`config.mk`:
```
export PLATFORM = asap7
export DESIGN_NAME = qq_fill_seq
export DESIGN_NICKNAME = d
export VERILOG_FILES = /design/src/rtl/qq_pkg.sv /design/src/rtl/qq_reg_slice.sv /design/src/rtl/qq_fill_seq.sv
export SDC_FILE = /design/constraint.sdc
export NUM_CORES = 1
export LEC_CHECK = 0
export ABC_AREA = 1
export BUFFER_PORTS_ARGS = -buffer_cell BUFx4_ASAP7_75t_R
export CORE_MARGIN = 1
export CORE_UTILIZATION = 49
export CORNER = TC
export DETAILED_ROUTE_END_ITERATION = 6
export PLACE_DENSITY_LB_ADDON = 0.25
export SYNTH_ARGS = -nofsm -noshare
export SYNTH_HDL_FRONTEND = slang
export SYNTH_SLANG_ARGS = --single-unit
```
`constraint.sdc`:
```
# times in ps, capacitances in fF
create_clock -name clk -period 220 [get_ports clk]
set_input_delay 33 -clock clk [delete_from_list [all_inputs] [get_ports clk]]
set_output_delay 33 -clock clk [all_outputs]
set_load 3 [all_outputs]
```
`src/rtl/qq_pkg.sv`:
```
// qq_pkg: shared state encoding, default widths and sentinel helper for the fill sequencer.
package qq_pkg;
  typedef enum logic [2:0] {
    ST_IDLE, ST_CLEAR, ST_FILL, ST_WAIT_DONE, ST_RUN, ST_DRAIN
  } qq_fill_state_t;
  localparam int KEY_W_DEF  = 8;
  localparam int DATA_W_DEF = 16;
  function automatic logic [63:0] sentinel_key(input int w);
    return (w >= 64) ? '1 : (64'd1 << w) - 64'd1;
  endfunction
endpackage

```
`src/rtl/qq_reg_slice.sv`:
```
// qq_reg_slice: one-entry register slice; push/pop are pre-qualified handshakes from the owner.
module qq_reg_slice #(
  parameter int W = 24
) (
  input  logic         clk,
  input  logic         clr_n,
  input  logic         push_i,
  input  logic         pop_i,
  input  logic [W-1:0] data_i,
  output logic         full_o,
  output logic [W-1:0] data_o
);
  logic         full_q, full_d;
  logic [W-1:0] data_q, data_d;
  always_comb begin
    full_d = push_i ? 1'b1 : (pop_i ? 1'b0 : full_q);
    data_d = push_i ? data_i : data_q;
  end
  always_ff @(posedge clk or negedge clr_n) begin
    if (!clr_n) begin
      full_q <= 1'b0;
      data_q <= '0;
    end else begin
      full_q <= full_d;
      data_q <= data_d;
    end
  end
  assign full_o = full_q;
  assign data_o = data_q;
endmodule

```
`src/rtl/qq_fill_seq.sv`:
```
// qq_fill_seq: start-up sequencer that seeds the queue with sentinel entries,
// then forwards upstream enqueues through a one-entry slice.
module qq_fill_seq
  import qq_pkg::*;
#(
  parameter int KEY_W   = KEY_W_DEF,
  parameter int DATA_W  = DATA_W_DEF,
  parameter int FILL_N  = 3,
  parameter int TIMEOUT = 15
) (
  input  logic              clk,
  input  logic              rst,
  input  logic              start,
  input  logic              in_valid,
  output logic              in_ready,
  input  logic [KEY_W-1:0]  in_key,
  input  logic [DATA_W-1:0] in_data,
  output logic              enq_valid,
  input  logic              enq_ready,
  output logic [KEY_W-1:0]  enq_key,
  output logic [DATA_W-1:0] enq_data,
  output logic              cnt_clr,
  output logic              fill_cnt,
  input  logic              cnt_done,
  output logic              busy,
  output logic              run,
  output logic              fill_err
);
  localparam int IW = $clog2(FILL_N + 1);
  localparam int TW = $clog2(TIMEOUT + 1);
  localparam logic [IW-1:0] LAST_IDX = IW'(FILL_N - 1);
  localparam logic [TW-1:0] LAST_TO  = TW'(TIMEOUT - 1);
  qq_fill_state_t state_q, state_d;
  logic [IW-1:0] idx_q, idx_d;
  logic [TW-1:0] to_q, to_d;
  logic          err_q, err_d;
  logic                     sl_full;
  logic [KEY_W+DATA_W-1:0]  sl_data;
  // The slice only ever holds data in RUN/DRAIN, so its full flag alone qualifies pop.
  qq_reg_slice #(.W(KEY_W + DATA_W)) u_slice (
    .clk    (clk),
    .clr_n  (rst),
    .push_i (in_valid && in_ready),
    .pop_i  (sl_full && enq_ready),
    .data_i ({in_key, in_data}),
    .full_o (sl_full),
    .data_o (sl_data)
  );
  always_comb begin
    state_d   = state_q;
    idx_d     = idx_q;
    to_d      = to_q;
    err_d     = err_q;
    cnt_clr   = 1'b0;
    fill_cnt  = 1'b0;
    enq_valid = 1'b0;
    enq_key   = '0;
    enq_data  = '0;
    in_ready  = 1'b0;
    case (state_q)
      ST_IDLE: if (start) begin
        state_d = ST_CLEAR;
        err_d   = 1'b0;
      end
      ST_CLEAR: begin
        cnt_clr = 1'b1;
        idx_d   = '0;
        to_d    = '0;
        state_d = ST_FILL;
      end
      ST_FILL: begin
        enq_valid = 1'b1;
        enq_key   = KEY_W'(sentinel_key(KEY_W));
        fill_cnt  = enq_ready;
        if (cnt_done) begin
          err_d   = 1'b1;
          state_d = ST_IDLE;
        end else if (enq_ready) begin
          idx_d   = idx_q + IW'(1);
          state_d = (idx_q == LAST_IDX) ? ST_WAIT_DONE : ST_FILL;
        end
      end
      ST_WAIT_DONE: if (cnt_done) state_d = ST_RUN;
      else begin
        to_d = to_q + TW'(1);
        if (to_q == LAST_TO) begin
          err_d   = 1'b1;
          state_d = ST_IDLE;
        end
      end
      ST_RUN: begin
        in_ready  = !start && (!sl_full || enq_ready);
        enq_valid = sl_full;
        {enq_key, enq_data} = sl_data;
        if (start) state_d = (sl_full && !enq_ready) ? ST_DRAIN : ST_CLEAR;
      end
      ST_DRAIN: begin
        enq_valid = sl_full;
        {enq_key, enq_data} = sl_data;
        if (!sl_full || enq_ready) state_d = ST_CLEAR;
      end
      default: state_d = ST_IDLE;
    endcase
  end
  always_ff @(posedge clk or negedge rst) begin
    if (!rst) begin
      state_q <= ST_IDLE;
      idx_q   <= '0;
      to_q    <= '0;
      err_q   <= 1'b0;
    end else begin
      state_q <= state_d;
      idx_q   <= idx_d;
      to_q    <= to_d;
      err_q   <= err_d;
    end
  end
  assign busy     = (state_q == ST_CLEAR) || (state_q == ST_FILL) ||
                    (state_q == ST_WAIT_DONE) || (state_q == ST_DRAIN);
  assign run      = (state_q == ST_RUN);
  assign fill_err = err_q;
endmodule

```
==> Word level (Yosys, flattened, before mapping) <==
Index checks and enable logic that the tools add are counted.
{ "word_totals": {"register_bits": 35, "latch_bits": 0, "ram_bits": 0, "mem_bits_ro": 0, "inputBits": 30, "output_inout_bits": 31, "elab_cells": 74, "mem_count": 0} }
{ "classes": {"add_sub_neg": 2, "mul": 0, "div": 0, "n_lt_le_gt_ge": 0, "n_eq_ne": 17, "shift": 0, "n_mux": 28, "n_bitwise": 0, "reduce_logical": 21} }
{ "op_table": {"columns": ["cell", "count"], "rows": [
  ["2-to-1 mux 3 bit", 8],
  ["case mux 3 bit (6 select lines)", 1],
  ["2-to-1 mux 16 bit", 1],
  ["!= test 2 bit, second input constant", 8],
  ["case mux 8 bit (2 select lines)", 1],
  ["2-to-1 mux 1 bit", 10],
  ["AND reduction 5 bit", 2],
  ["case mux 4 bit (2 select lines)", 1],
  ["== test 3 x 2 -> 1 bit, second input constant", 2],
  ["== test 3 bit, second input constant", 2],
  ["!= test 3 bit, second input constant", 2],
  ["nonzero test 2 bit", 3],
  ["adder 4 x 1 -> 4 bit, second input constant", 1],
  ["== test 4 bit, second input constant", 1],
  ["logical AND 1 bit", 4],
  ["logical OR 1 bit", 4],
  ["2-to-1 mux 2 bit", 2],
  ["2-to-1 mux 4 bit", 1],
  ["case mux 2 bit (2 select lines)", 1],
  ["== test 3 x 1 -> 1 bit, second input constant", 1],
  ["zero test 1 bit", 3],
  ["zero test 3 bit", 1],
  ["case mux 1 bit (3 select lines)", 1],
  ["AND reduction 3 bit", 1],
  ["6 further kinds", 6]
]} }

==> Depth between registers and ports, before layout <==
Gate-level depths: netlist (run 1).
{ "depth": {"word_depth": 6, "mapped_depth": 8, "ltp_nobuf": 8} }

==> Cells and area by module <==
Synthesis (run 1) repeated with hierarchy kept, for this count alone.
{ "hier_totals": {"hier_cells": 239, "area_unflattened_um2": 32.091} }
{ "by_module_without_submodules": {"columns": ["mod", "n_inst", "cells_per_inst", "area_per_inst_um2", "seq_area_each_um2"], "rows": [
  ["qq_reg_slice", 1, 107, 16.723, 9.477],
  ["qq_fill_seq", 1, 132, 15.367, 3.791]
]} }

==> Worst setup path after synthesis (run 1) <==
No wires, ideal clock.
{ "synth_path": {"path_kind": "reg-to-output", "from": "register state_q[2]", "to": "output enq_data[10]", "t_arrival_ps": 214.6, "required_ps": 187.0, "slack_ps": -27.6, "stages_incl_launch_ff": 5, "n_path_buf": 1, "cell_sequence": "DFFASRHQNx1 -> INVx3 -> NAND2x2 -> BUFx2 -> NOR2x1"} }
{ "synth_via": {"elab_chain_cells": 3, "elab_cells_between_ends": 4, "classes_between": "eq/ne (2); mux (1); reduce/logical (1)"} }
{ "synth_lines": {"columns": ["item", "line", "source"], "rows": [
  ["from (decl)", "qq_fill_seq.sv:33", "qq_fill_state_t state_q, state_d;"],
  ["from (signal assigned)", "qq_fill_seq.sv:112", "state_q <= state_d;"],
  ["== test 3 bit", "qq_fill_seq.sv:60", "case (state_q)"],
  ["OR reduction 2 bit (no line) *", null, null],
  ["2-to-1 mux 16 bit *", "qq_fill_seq.sv:60", null],
  ["to (decl)", "qq_fill_seq.sv:21", "output logic [DATA_W-1:0] enq_data,"]
]} }
Every way passes the cells marked *; elsewhere a longest branch is shown, timed or not.

==> Worst setup path after layout (run 1) <==
{ "layout_path": {"from": "register state_q[2]", "to": "output busy"} }
{ "layout_via": {"elab_chain_cells": 4, "elab_cells_between_ends": 7, "classes_between": "eq/ne (4); reduce/logical (3)"} }
{ "layout_lines": {"columns": ["item", "line", "source"], "rows": [
  ["== test 3 x 1 -> 1 bit / == test 3 x 2 -> 1 bit (equally long branches)", "qq_fill_seq.sv:118", "assign busy = (state_q == ST_CLEAR) || (state_q == ST_FILL) ||"],
  ["logical OR 1 bit (2 in a row)", "qq_fill_seq.sv:118", null],
  ["logical OR 1 bit *", "qq_fill_seq.sv:119", "(state_q == ST_WAIT_DONE) || (state_q == ST_DRAIN);"],
  ["to (decl)", "qq_fill_seq.sv:25", "output logic busy,"]
]} }
Marked as above.

==> summary.md, run 1 <==
| Metric | Value |
|---|---|
| Gpl congestion | `0.537` |
| DR vias/cell | `5.50` |
| Reg2Reg Launch Point | `state_q[2]` |
| Commonest register cell after synthesis | `DFFASRHQNx1` |
| Area Growth Syn to Fin | `53.7%` |
| Final HPWL DP | `473 um` |
| Worst-Margin Slew | `101 ps` |
| Clock Skews | `4.91 ps` |
| CP Data Arrival Time | `248 ps` |
| Slew Limit Fails | `0` |
| CP cell instances | `INVx3 -> NOR2x1 -> BUFx3 -> AO21x1 -> BUFx4` |
| Failing checks | `negative setup slack` |
| Crit path launch type | `flop` |
| Placed Instances | `392` |
| Seq pwr share | `0.309` |
| Power, Total | `0.00130 W` |
| Status | `complete, but fails checks` |
| Non-filler cells, final | `429` |
| Core ar. | `61.7 um2` |
| Die height | `9.94 um` |
| Max IR drop VDD | `5980 uV` |
| Mean Syn Cell Area | `0.140 um2` |
| Leak | `45.4 nW` |
| Crit-path max cell delay | `84 ps` |
| DRT Pass-1 Iters | `3` |
| Delay-heaviest family, CP | `flip-flops` |
| FF-to-FF End | `fill_err` |
| Highest clock rate | `3560 MHz` |
| Area share of the largest cell type after synthesis | `0.429` |
| Ratio of cells with drive above 1 in the final layout | `0.453` |
| Yosys warns | `1` |
| Antenna cells | `0` |
| Die Area | `98.9 um2` |
| HP Class | `in2async` |
| Initial DRC count | `19` |
| Pre-CTS WS | `-20.9 ps` |
| Min Tclk post-route | `281 ps` |
| Post-route worst setup slack | `-61.2 ps` |
| Critical Path Sink Type | `output port` |
| # IOs | `61` |
| WL/cell | `1.46 um` |
| Row cnt | `29` |
| CTS tree | `done` |
| CTS Buf Count | `5` |
| Htree depth | `2` |
| Synth area leader | `DFFASRHQNx1` |
| Pint | `0.000768 W` |
| Root buffer cell | `BUFx2` |
| GRT Residual Overflow | `0` |
| Total track usage | `0.0822` |
| Switching power | `0.000527 W` |
| Register area share after synthesis | `0.429` |
| Input/output buffers | `60` |
| Worst r2r path cells | `10` |
| Worst setup path class | `reg2out` |
| Clk pin slew, worst setup/hold paths | `32 ps` |
| DP Area | `41.9 um2` |
| WL final | `628 um` |
| Switching portion of total power | `0.407` |
| FF+latch count, synth | `35` |
| Fin nets | `400` |
| Final Hold Fails | `0` |
| Via count | `2361` |
| Reg2reg setup slack | `-38 ps` |
| Max-cap violations | `0` |
| Post-synth top cells | `NAND2x1, DFFASRHQNx1, OAI21x1` |
| CP Launch Point | `state_q[2]` |
| Power per cell area | `27300 nW/um2` |
| Post-route cell area | `47.5 um2` |
| Die W | `9.94 um` |
| Comb pwr share | `0.599` |
| Slew headroom | `0.684` |
| Post-synth cell types | `24` |
| ANT nets after route | `0` |
| Sinks on Clock Net | `35` |
| Clock latency on the worst-skew pair | `51 ps` |
| CP max-delay cell | `DFFASRHQNx1` |
| # DRC | `0` |
| First-pass GRT wire length | `1040 um` |
| Top cells by area, synth | `DFFASRHQNx1, NAND2x1, OAI21x1` |
| Mapped Cells | `221` |
| Largest net degree at the start of global routing | `36` |
| Core Util, Final | `0.770` |
| Vias in the first global route | `2363` |
| Fill count | `297` |
| Count leader, synth | `NAND2x1` |
| CP required | `187 ps` |
| Async SR Flop Fraction | `1.00` |
| Final setup fails | `64` |
| Worst-path maximum fanout | `4` |
| Clock Path Buffers | `2` |
| Synthesized cell area | `30.9 um2` |
| Final Cycle Share | `1.28` |
| RSZ-0062 raised after global routing | `true` |
| Initial Util | `0.501` |
| Clock Power Share | `0.092` |
| Buf+Inv Stages, Crit Path | `3` |
worst max-delay path by stage:
| stage | slack, ps | depth (start not counted) | end |
|---|---|---|---|
| floorplan | -15 | 5 | u_slice.data_o[10] |
| global placement | -18 | 5 | u_slice.data_o[6] |
| detailed placement | -21 | 5 | enq_key[7] |
| CTS | -69 | 5 | cnt_clr |
| global route | -72 | 5 | busy |
| finish | -61 | 5 | busy |
cells in the final DEF (no fill, tap or decap), drive strengths merged:
cell type / n
BUF: 125
NAND2: 53
DFFASRHQN: 35
TIEHI: 35
OAI21: 32
INV: 31
NOR2: 30
AO21: 12
AOI21: 5
NOR3: 3
OA21: 2
AND3: 2
AND4: 2
AND2: 1
OR3: 1
XOR2: 1
OR4: 1
layout make-up:
class                           instances  area, um2  share of cell area
Tap cell                               58       1.69              0.0356
Tie cell                               35       1.53              0.0322
Clock buffer                            8      0.787              0.0166
Timing Repair Buffer                  117       13.2               0.277
Inverter                               31       1.56              0.0328
Sequential cell                        35       13.3               0.279
Multi-Input combinational cell        145       15.5               0.326
power groups by stage:
stage               Clock [W]  Sequential [W]  Combinational (W)
floorplan                   0        0.000395           0.000445
global placement            0        0.000404           0.000631
detailed placement          0        0.000407           0.000638
CTS                  0.000121        0.000402           0.000754
global route         0.000125        0.000407           0.000809
finish               0.000119        0.000401           0.000776
sequential cells by signal, indices dropped and copies added (netlist names):
name and cells:
fill_err 1, to_q 4, u_slice.data_o 24, u_slice.full_o 1
idx_q 2, state_q 3
worst register-to-register path, stage delays in order, from the launching register on:
cell and delay (ps):
DFFASRHQNx1 84, NAND2x2 22, NOR2x2 20, BUFx6f 23, BUFx6f 17, NAND2x2 15
BUFx6f 21, NAND2x2 9, NOR2x1 12, NAND2x1 10, NAND2x1 11
per-stage QoR:
step	hold WS, ps	setup TNS, ps
global placement	53.0	-825
global route	0.203	-3291
finish	1.83	-2701
floorplan	11.8	-607
CTS	2.22	-2942
detailed placement	52.5	-926
routing by layer:
| metal | wire length (um) | global-route usage | up-vias |
|---|---|---|---|
| M7 | 0 | 0 | - |
| M6 | 0 | 0 | 0 |
| M5 | 34 | 0.0328 | 0 |
| M4 | 57 | 0.0356 | 38 |
| M3 | 307 | 0.166 | 133 |
| M2 | 228 | 0.169 | 1243 |
| M1 | - | - | 947 |
logic make-up after synthesis:
logic type	Yosys count	synth area share
simple gates	93	0.283
compound gates	51	0.180
buf+inv	40	0.101
flops	35	0.429
xor+xnor	1	0.00519
other cells	1	0.00141
repair_timing:
item | CTS | global route
setup buffers | 15 | 2
endpoints found under the setup margin | 64 | 64
gates cloned | 4 | 0
gates resized for setup | 69 | 10
hold buffers | 6 | 2
endpoints found under the hold margin | 40 | 2
pin swaps | 15 | 5
Power figures use the tool's default switching activity.
==> run 2: changes to the inputs <==
- HOLD_SLACK_MARGIN: default -> 15.0
==> run 2 against run 1 <==
Against the previous run: non-clock buffer count increased by 24; largest cell class unchanged; largest power group unchanged; maximum frequency decreased by 0.52%; highest routed layer unchanged; critical path type unchanged; global-route usage increased by 0.50 points; critical path depth unchanged; the run still ends with negative setup slack unresolved; routed wire length increased by 6.4%.
==> summary.md, run 2 (synthesis results as in run 1) <==
| Metric | Value |
|---|---|
| CTS Buf Count | `5 (unchanged)` |
| Ratio of cells with drive above 1 in the final layout | `0.489 (+0.0358)` |
| Max reg flops | `24 (unchanged)` |
| Vias in the first global route | `2520 (+6.6%)` |
| Crit path launch type | `flop` |
| CP Launch Point | `state_q[2]` |
| Slew headroom | `0.492 (-0.192)` |
| Initial Util | `0.501 (unchanged)` |
| # DRC | `0 (unchanged)` |
| Post-Route Hold Slack | `17.7 ps (+15.9 ps)` |
| Max IR drop VDD | `6150 uV (+2.9%)` |
| Die W | `9.94 um (unchanged)` |
| Commonest cells after routing, fill and taps aside | `NAND2x1, BUFx2, DFFASRHQNx1, TIEHIx1, BUFx4` |
| Gpl congestion | `0.537 (unchanged)` |
| Largest net degree at the start of global routing | `36 (unchanged)` |
| Die Area | `98.9 um2 (unchanged)` |
| Global routing usage on M4 | `0.0318 (-0.00372)` |
| Buf+Inv Stages, Crit Path | `3 (unchanged)` |
| Worst-path maximum fanout | `8 (+4)` |
| Max-cap violations | `0 (unchanged)` |
| WL final | `668 um (+6.4%)` |
| Clock Path Buffers | `2 (unchanged)` |
| HP Class | `in2reg` |
| RSZ-0062 raised after global routing | `true` |
| CTS tree | `done` |
| CP Data Arrival Time | `250 ps (about the same)` |
| Final setup fails | `64 (unchanged)` |
| First-pass GRT wire length | `1100 um (+5.4%)` |
| ANT nets after route | `0 (unchanged)` |
| Die height | `9.94 um (unchanged)` |
| Sinks on Clock Net | `35 (unchanged)` |
| Worst Hold Launch | `in_data[1]` |
| CP required | `187 ps (about the same)` |
| DR vias/cell | `5.44 (-1.2%)` |
| Clk pin slew, worst setup/hold paths | `33 ps (about the same)` |
| Root buffer cell | `BUFx2` |
| CP max-delay cell | `DFFASRHQNx1` |
| M3 GRT Util | `0.179 (+0.0130)` |
| Core ar. | `61.7 um2 (unchanged)` |
| Leading cell type in the layout, fill and taps excluded | `NAND2x1` |
| Clock Skews | `4.35 ps (-0.565 ps)` |
| Total track usage | `0.0872 (+0.00495)` |
| Input/output buffers | `60 (unchanged)` |
| DP Area | `41.9 um2 (unchanged)` |
| Slew Limit Fails | `0 (unchanged)` |
| Htree depth | `2 (unchanged)` |
| Power, Total | `0.00131 W (+0.96%)` |
| Worst-Margin Slew | `163 ps (+61.5 ps)` |
| CP cell instances | `INVx3 -> NAND2x2 -> BUFx6f -> NOR2x1 -> BUFx4f` |
| DRT Pass-1 Iters | `3 (unchanged)` |
| Grt M2 use | `0.181 (+0.0125)` |
| Worst setup path class | `reg2out` |
| Post-route cell area | `49.3 um2 (+3.8%)` |
| Final HPWL DP | `473 um (unchanged)` |
| Pre-CTS WS | `-20.9 ps (unchanged)` |
| Area Growth Syn to Fin | `59.5%` |
| Final Hold Fails | `0 (unchanged)` |
| Delay-heaviest family, CP | `flip-flops` |
| Non-filler cells, final | `453 (+5.6%)` |
| Failing checks | `negative setup slack` |
| Highest clock rate | `3540 MHz (-0.52%)` |
| Critical Path Sink Type | `output port` |
| Leak | `47.2 nW (+3.9%)` |
| Placed Instances | `392 (unchanged)` |
| Row cnt | `29 (unchanged)` |
| Post-route worst setup slack | `-62.7 ps (-1.48 ps)` |
| Most crowded layer after global routing | `M2` |
| WL/cell | `1.47 um (+0.73%)` |
| Initial DRC count | `25 (+6)` |
| Status | `complete, but fails checks` |
| GRT Residual Overflow | `0 (unchanged)` |
| Final Cycle Share | `1.28 (+0.00674)` |
| Power per cell area | `26500 nW/um2 (-2.7%)` |
| Reg2Reg Launch Point | `state_q[2]` |
| Clock latency on the worst-skew pair | `52 ps (about the same)` |
| Fin nets | `424 (+6.0%)` |
| Via count | `2464 (+4.4%)` |
| Min Tclk post-route | `283 ps (+1.48 ps)` |
| Crit-path max cell delay | `82 ps (-2 ps)` |
| Antenna cells | `0 (unchanged)` |
| # IOs | `61 (unchanged)` |
## run 2: changes by cell type in the layout (fill, tap and decap cells not counted), sizes merged
| cell | before | now |
|---|---|---|
| BUF | 125 | 149 |
## run 2: worst register-to-register path: cells and delay by family (launching register included)
family | cells | stage delay (ps)
flops | 1 | 84
simple gates | 7 | 100
buf+inv | 3 | 61
## run 2: stage by stage
step | TNS [ps] | utilization
finish | -2760 | 0.799
detailed placement | -926 | 0.679
global route | -3291 | 0.799
global placement | -825 | 0.679
CTS | -2942 | 0.785
floorplan | -607 | -
## run 2: metal layers
layer	wire, um	vias up
M1	-	995
M2	236	1293
M3	343	136
M4	54	40
M5	33	0
M6	0	0
M7	0	-
## run 2: cell type report
class | instances | area (um2)
multi-input combinational | 145 | 15.6
timing repair buffer | 141 | 14.9
sequential | 35 | 13.3
fill | 263 | 12.4
tap | 58 | 1.69
inverter | 31 | 1.56
tie | 35 | 1.53
clock buffer | 8 | 0.787
## run 2: final timing paths
kind                                 endpoint  slack, ps  cells past startpoint
setup / recovery                  enq_data[6]        -63                      5
hold / removal              u_slice.data_o[1]         18                      4
setup reg to reg                     fill_err        -38                     10
hold reg to reg            u_slice.data_o[21]         55                      1
max in group asynchronous            fill_err        142                      3
min in group asynchronous  u_slice.data_o[18]         36                      3
## run 2: what timing repair did
item	4_1_cts	5_1_grt
hold buffers	28	4
endpoints found under the setup margin	64	64
pin swaps	15	5
cloned	4	0
gates resized for setup	69	11
endpoints found under the hold margin	61	4
setup buffers	15	2
## run 2: report_power, final
part,switching (W),internal (W)
registers,0.0000894,0.000313
clock network,0.0000623,0.0000578
logic,0.000381,0.000404
==> run 3: changes to the inputs <==
- REMOVE_ABC_BUFFERS: default -> 1
- clock period: 220 -> 244 ps (I/O delays scaled with it)
==> run 3 against run 2 <==
Against the previous run: non-clock buffer count shrank 10; final cell count fell by 2.0%; largest cell class unchanged; highest routed layer unchanged; sequential cell count unchanged; routed wire length up 12%; count of clock-buffer cells in the layout unchanged; the run still ends with negative setup slack unresolved.
==> summary.md, run 3 (synthesis results as in run 1) <==
| Metric | Value |
|---|---|
| Via count | `2587 (+5.0%)` |
| Hold endpoint | `u_slice.data_o[23]` |
| ANT nets after route | `0 (unchanged)` |
| Worst Hold Launch | `in_key[7]` |
| Final Hold Fails | `0 (unchanged)` |
| Worst-path maximum fanout | `5 (-3)` |
| DR vias/cell | `5.83 (+7.1%)` |
| WL/cell | `1.68 um (+14%)` |
| RSZ-0062 raised after global routing | `true` |
| Slew headroom | `0.515 (+0.0232)` |
| # DRC | `0 (unchanged)` |
| # IOs | `61 (unchanged)` |
| CTS tree | `done` |
| Htree depth | `2 (unchanged)` |
| Final setup fails | `63 (-1.6%)` |
| FF-to-FF End | `u_slice.data_o[0]` |
| Final HPWL DP | `436 um (-7.8%)` |
| Fin nets | `415 (-2.1%)` |
| HP Class | `in2reg` |
| Vias in the first global route | `2358 (-6.4%)` |
| Min Tclk post-route | `293 ps` |
| DP Area | `40.0 um2 (-4.6%)` |
| Total track usage | `0.0839 (-0.00327)` |
| Worst r2r path cells | `8 (-2)` |
| Clk pin slew, worst setup/hold paths | `33 ps (about the same)` |
| Core Util, Final | `0.810 (+0.0106)` |
| CP required | `207 ps (+20 ps)` |
| Clock Path Buffers | `2 (unchanged)` |
| CP max-delay cell | `DFFASRHQNx1` |
| First-pass GRT wire length | `1060 um (-3.5%)` |
| Slew Limit Fails | `0 (unchanged)` |
| Initial Util | `0.501 (unchanged)` |
| Area of the multi-input gates | `16.4 um2 (+5.5%)` |
| Max-cap violations | `0 (unchanged)` |
| CP cell instances | `BUFx6f -> NAND2x2 -> BUFx6f -> NOR2x1 -> BUFx6f` |
| Power per cell area | `24100 nW/um2 (-9.0%)` |
| Max reg flops | `24 (unchanged)` |
| Input/output buffers | `60 (unchanged)` |
| Clock Skews | `3.84 ps (-0.506 ps)` |
| Status | `complete, but fails checks` |
| Die W | `9.94 um (unchanged)` |
| GRT Residual Overflow | `0 (unchanged)` |
| Fill count | `234 (-11%)` |
| Critical Path Sink Type | `output port` |
| Highest clock rate | `3410 MHz` |
| Crit path launch type | `flop` |
| Reg2Reg Launch Point | `state_q[0]` |
| Max IR drop VDD | `6290 uV (+2.2%)` |
| Crit path top cell by count | `BUFx6f` |
| Gpl congestion | `0.581 (+8.4%)` |
| Non-filler cells, final | `444 (-2.0%)` |
| Area Growth Syn to Fin | `61.6%` |
| WL final | `747 um (+12%)` |
| Row cnt | `29 (unchanged)` |
| Register area | `13.3 um2 (unchanged)` |
| Post-Route Hold Slack | `19.2 ps (+1.45 ps)` |
| Crit-path max cell delay | `78 ps (-4 ps)` |
| CTS Buf Count | `5 (unchanged)` |
| DRT Pass-1 Iters | `4 (+1)` |
| Commonest cells after routing, fill and taps aside | `BUFx6f, BUFx2, DFFASRHQNx1, TIEHIx1, OAI21x1` |
| Worst setup path class | `reg2out` |
| Failing checks | `negative setup slack` |
| Largest net degree at the start of global routing | `36 (unchanged)` |
| Clock latency on the worst-skew pair | `52 ps (about the same)` |
| Final Cycle Share | `1.20` |
| Root buffer cell | `BUFx2` |
| Initial DRC count | `22 (-12%)` |
| Hold path depth | `4 (unchanged)` |
| Ratio of cells with drive above 1 in the final layout | `0.487 (-0.00156)` |
| Reg2reg setup slack | `-24 ps (+14 ps)` |
| Placed Instances | `377 (-3.8%)` |
| Core ar. | `61.7 um2 (unchanged)` |
| Die Area | `98.9 um2 (unchanged)` |
| Post-route cell area | `50.0 um2 (+1.3%)` |
| Leak | `48.7 nW (+3.4%)` |
| Leading cell type in the layout, fill and taps excluded | `BUFx6f` |
| CP Data Arrival Time | `256 ps (+7 ps)` |
| Die height | `9.94 um (unchanged)` |
| Sinks on Clock Net | `35 (unchanged)` |
| Post-route worst setup slack | `-48.9 ps (+13.7 ps)` |
| Worst-Margin Slew | `155 ps (-7.41 ps)` |
| Antenna cells | `0 (unchanged)` |
[run 3: final cells by class]
class,instances,area share
multi-input cells,145,0.329
tie cells,35,0.0306
well taps,58,0.0338
clock buffers,8,0.0143
inverters,31,0.0303
flip-flops and latches,35,0.265
repair inverters,1,0.00117
repair buffers,131,0.296
[run 3: layer usage]
layer  wire length, um  track usage  up-vias
M1                   -            -      976
M2                 247        0.182     1403
M4                  67       0.0318       41
M6                   0            0        0
M7                   0            0        -
M3                 401        0.163      167
M5                  30       0.0349        0
[run 3: worst max-delay path by stage]
| stage | from | to | slack, ps | cells past startpoint |
|---|---|---|---|---|
| floorplan | state_q[1] | u_slice.data_o[0] | -85 | 5 |
| global placement | state_q[2] | state_q[0] | 3 | 7 |
| detailed placement | state_q[2] | state_q[0] | 1 | 7 |
| CTS | state_q[1] | enq_data[0] | -46 | 5 |
| global route | state_q[2] | enq_data[11] | -58 | 5 |
| finish | state_q[1] | enq_data[15] | -49 | 5 |
[run 3: stage by stage]
stage               TNS [ps]  total power [W]  worst slack (ps)
floorplan              -2563         0.000711             -85.1
global placement           0         0.000897              2.65
detailed placement         0         0.000902              1.09
CTS                    -1420          0.00114             -46.2
global route           -2245          0.00124             -58.4
finish                 -1765          0.00121             -48.9
[run 3: worst max-delay path: cells and delay by family (launching register included)]
kind | cells | cell delay, ps
buffers and inverters | 3 | 82
flip-flops | 1 | 78
AND/OR/NAND/NOR | 2 | 41
[run 3: power breakdown]
group,internal [W],leakage [nW],switching [W]
Combinational,0.000372,41.9,0.000363
Clock,0.0000459,0.784,0.0000574
Sequential,0.000282,6.05,0.0000848
Total,0.000700,48.7,0.000505
[run 3: timing repair]
item                                    4_1_cts  5_1_grt
resized for setup                            82       39
hold endpoints to repair                     61        0
setup buffers                                14       12
pin swaps                                    16       31
cloned                                        2        4
hold buffers                                 28        0
endpoints found under the setup margin       30       62
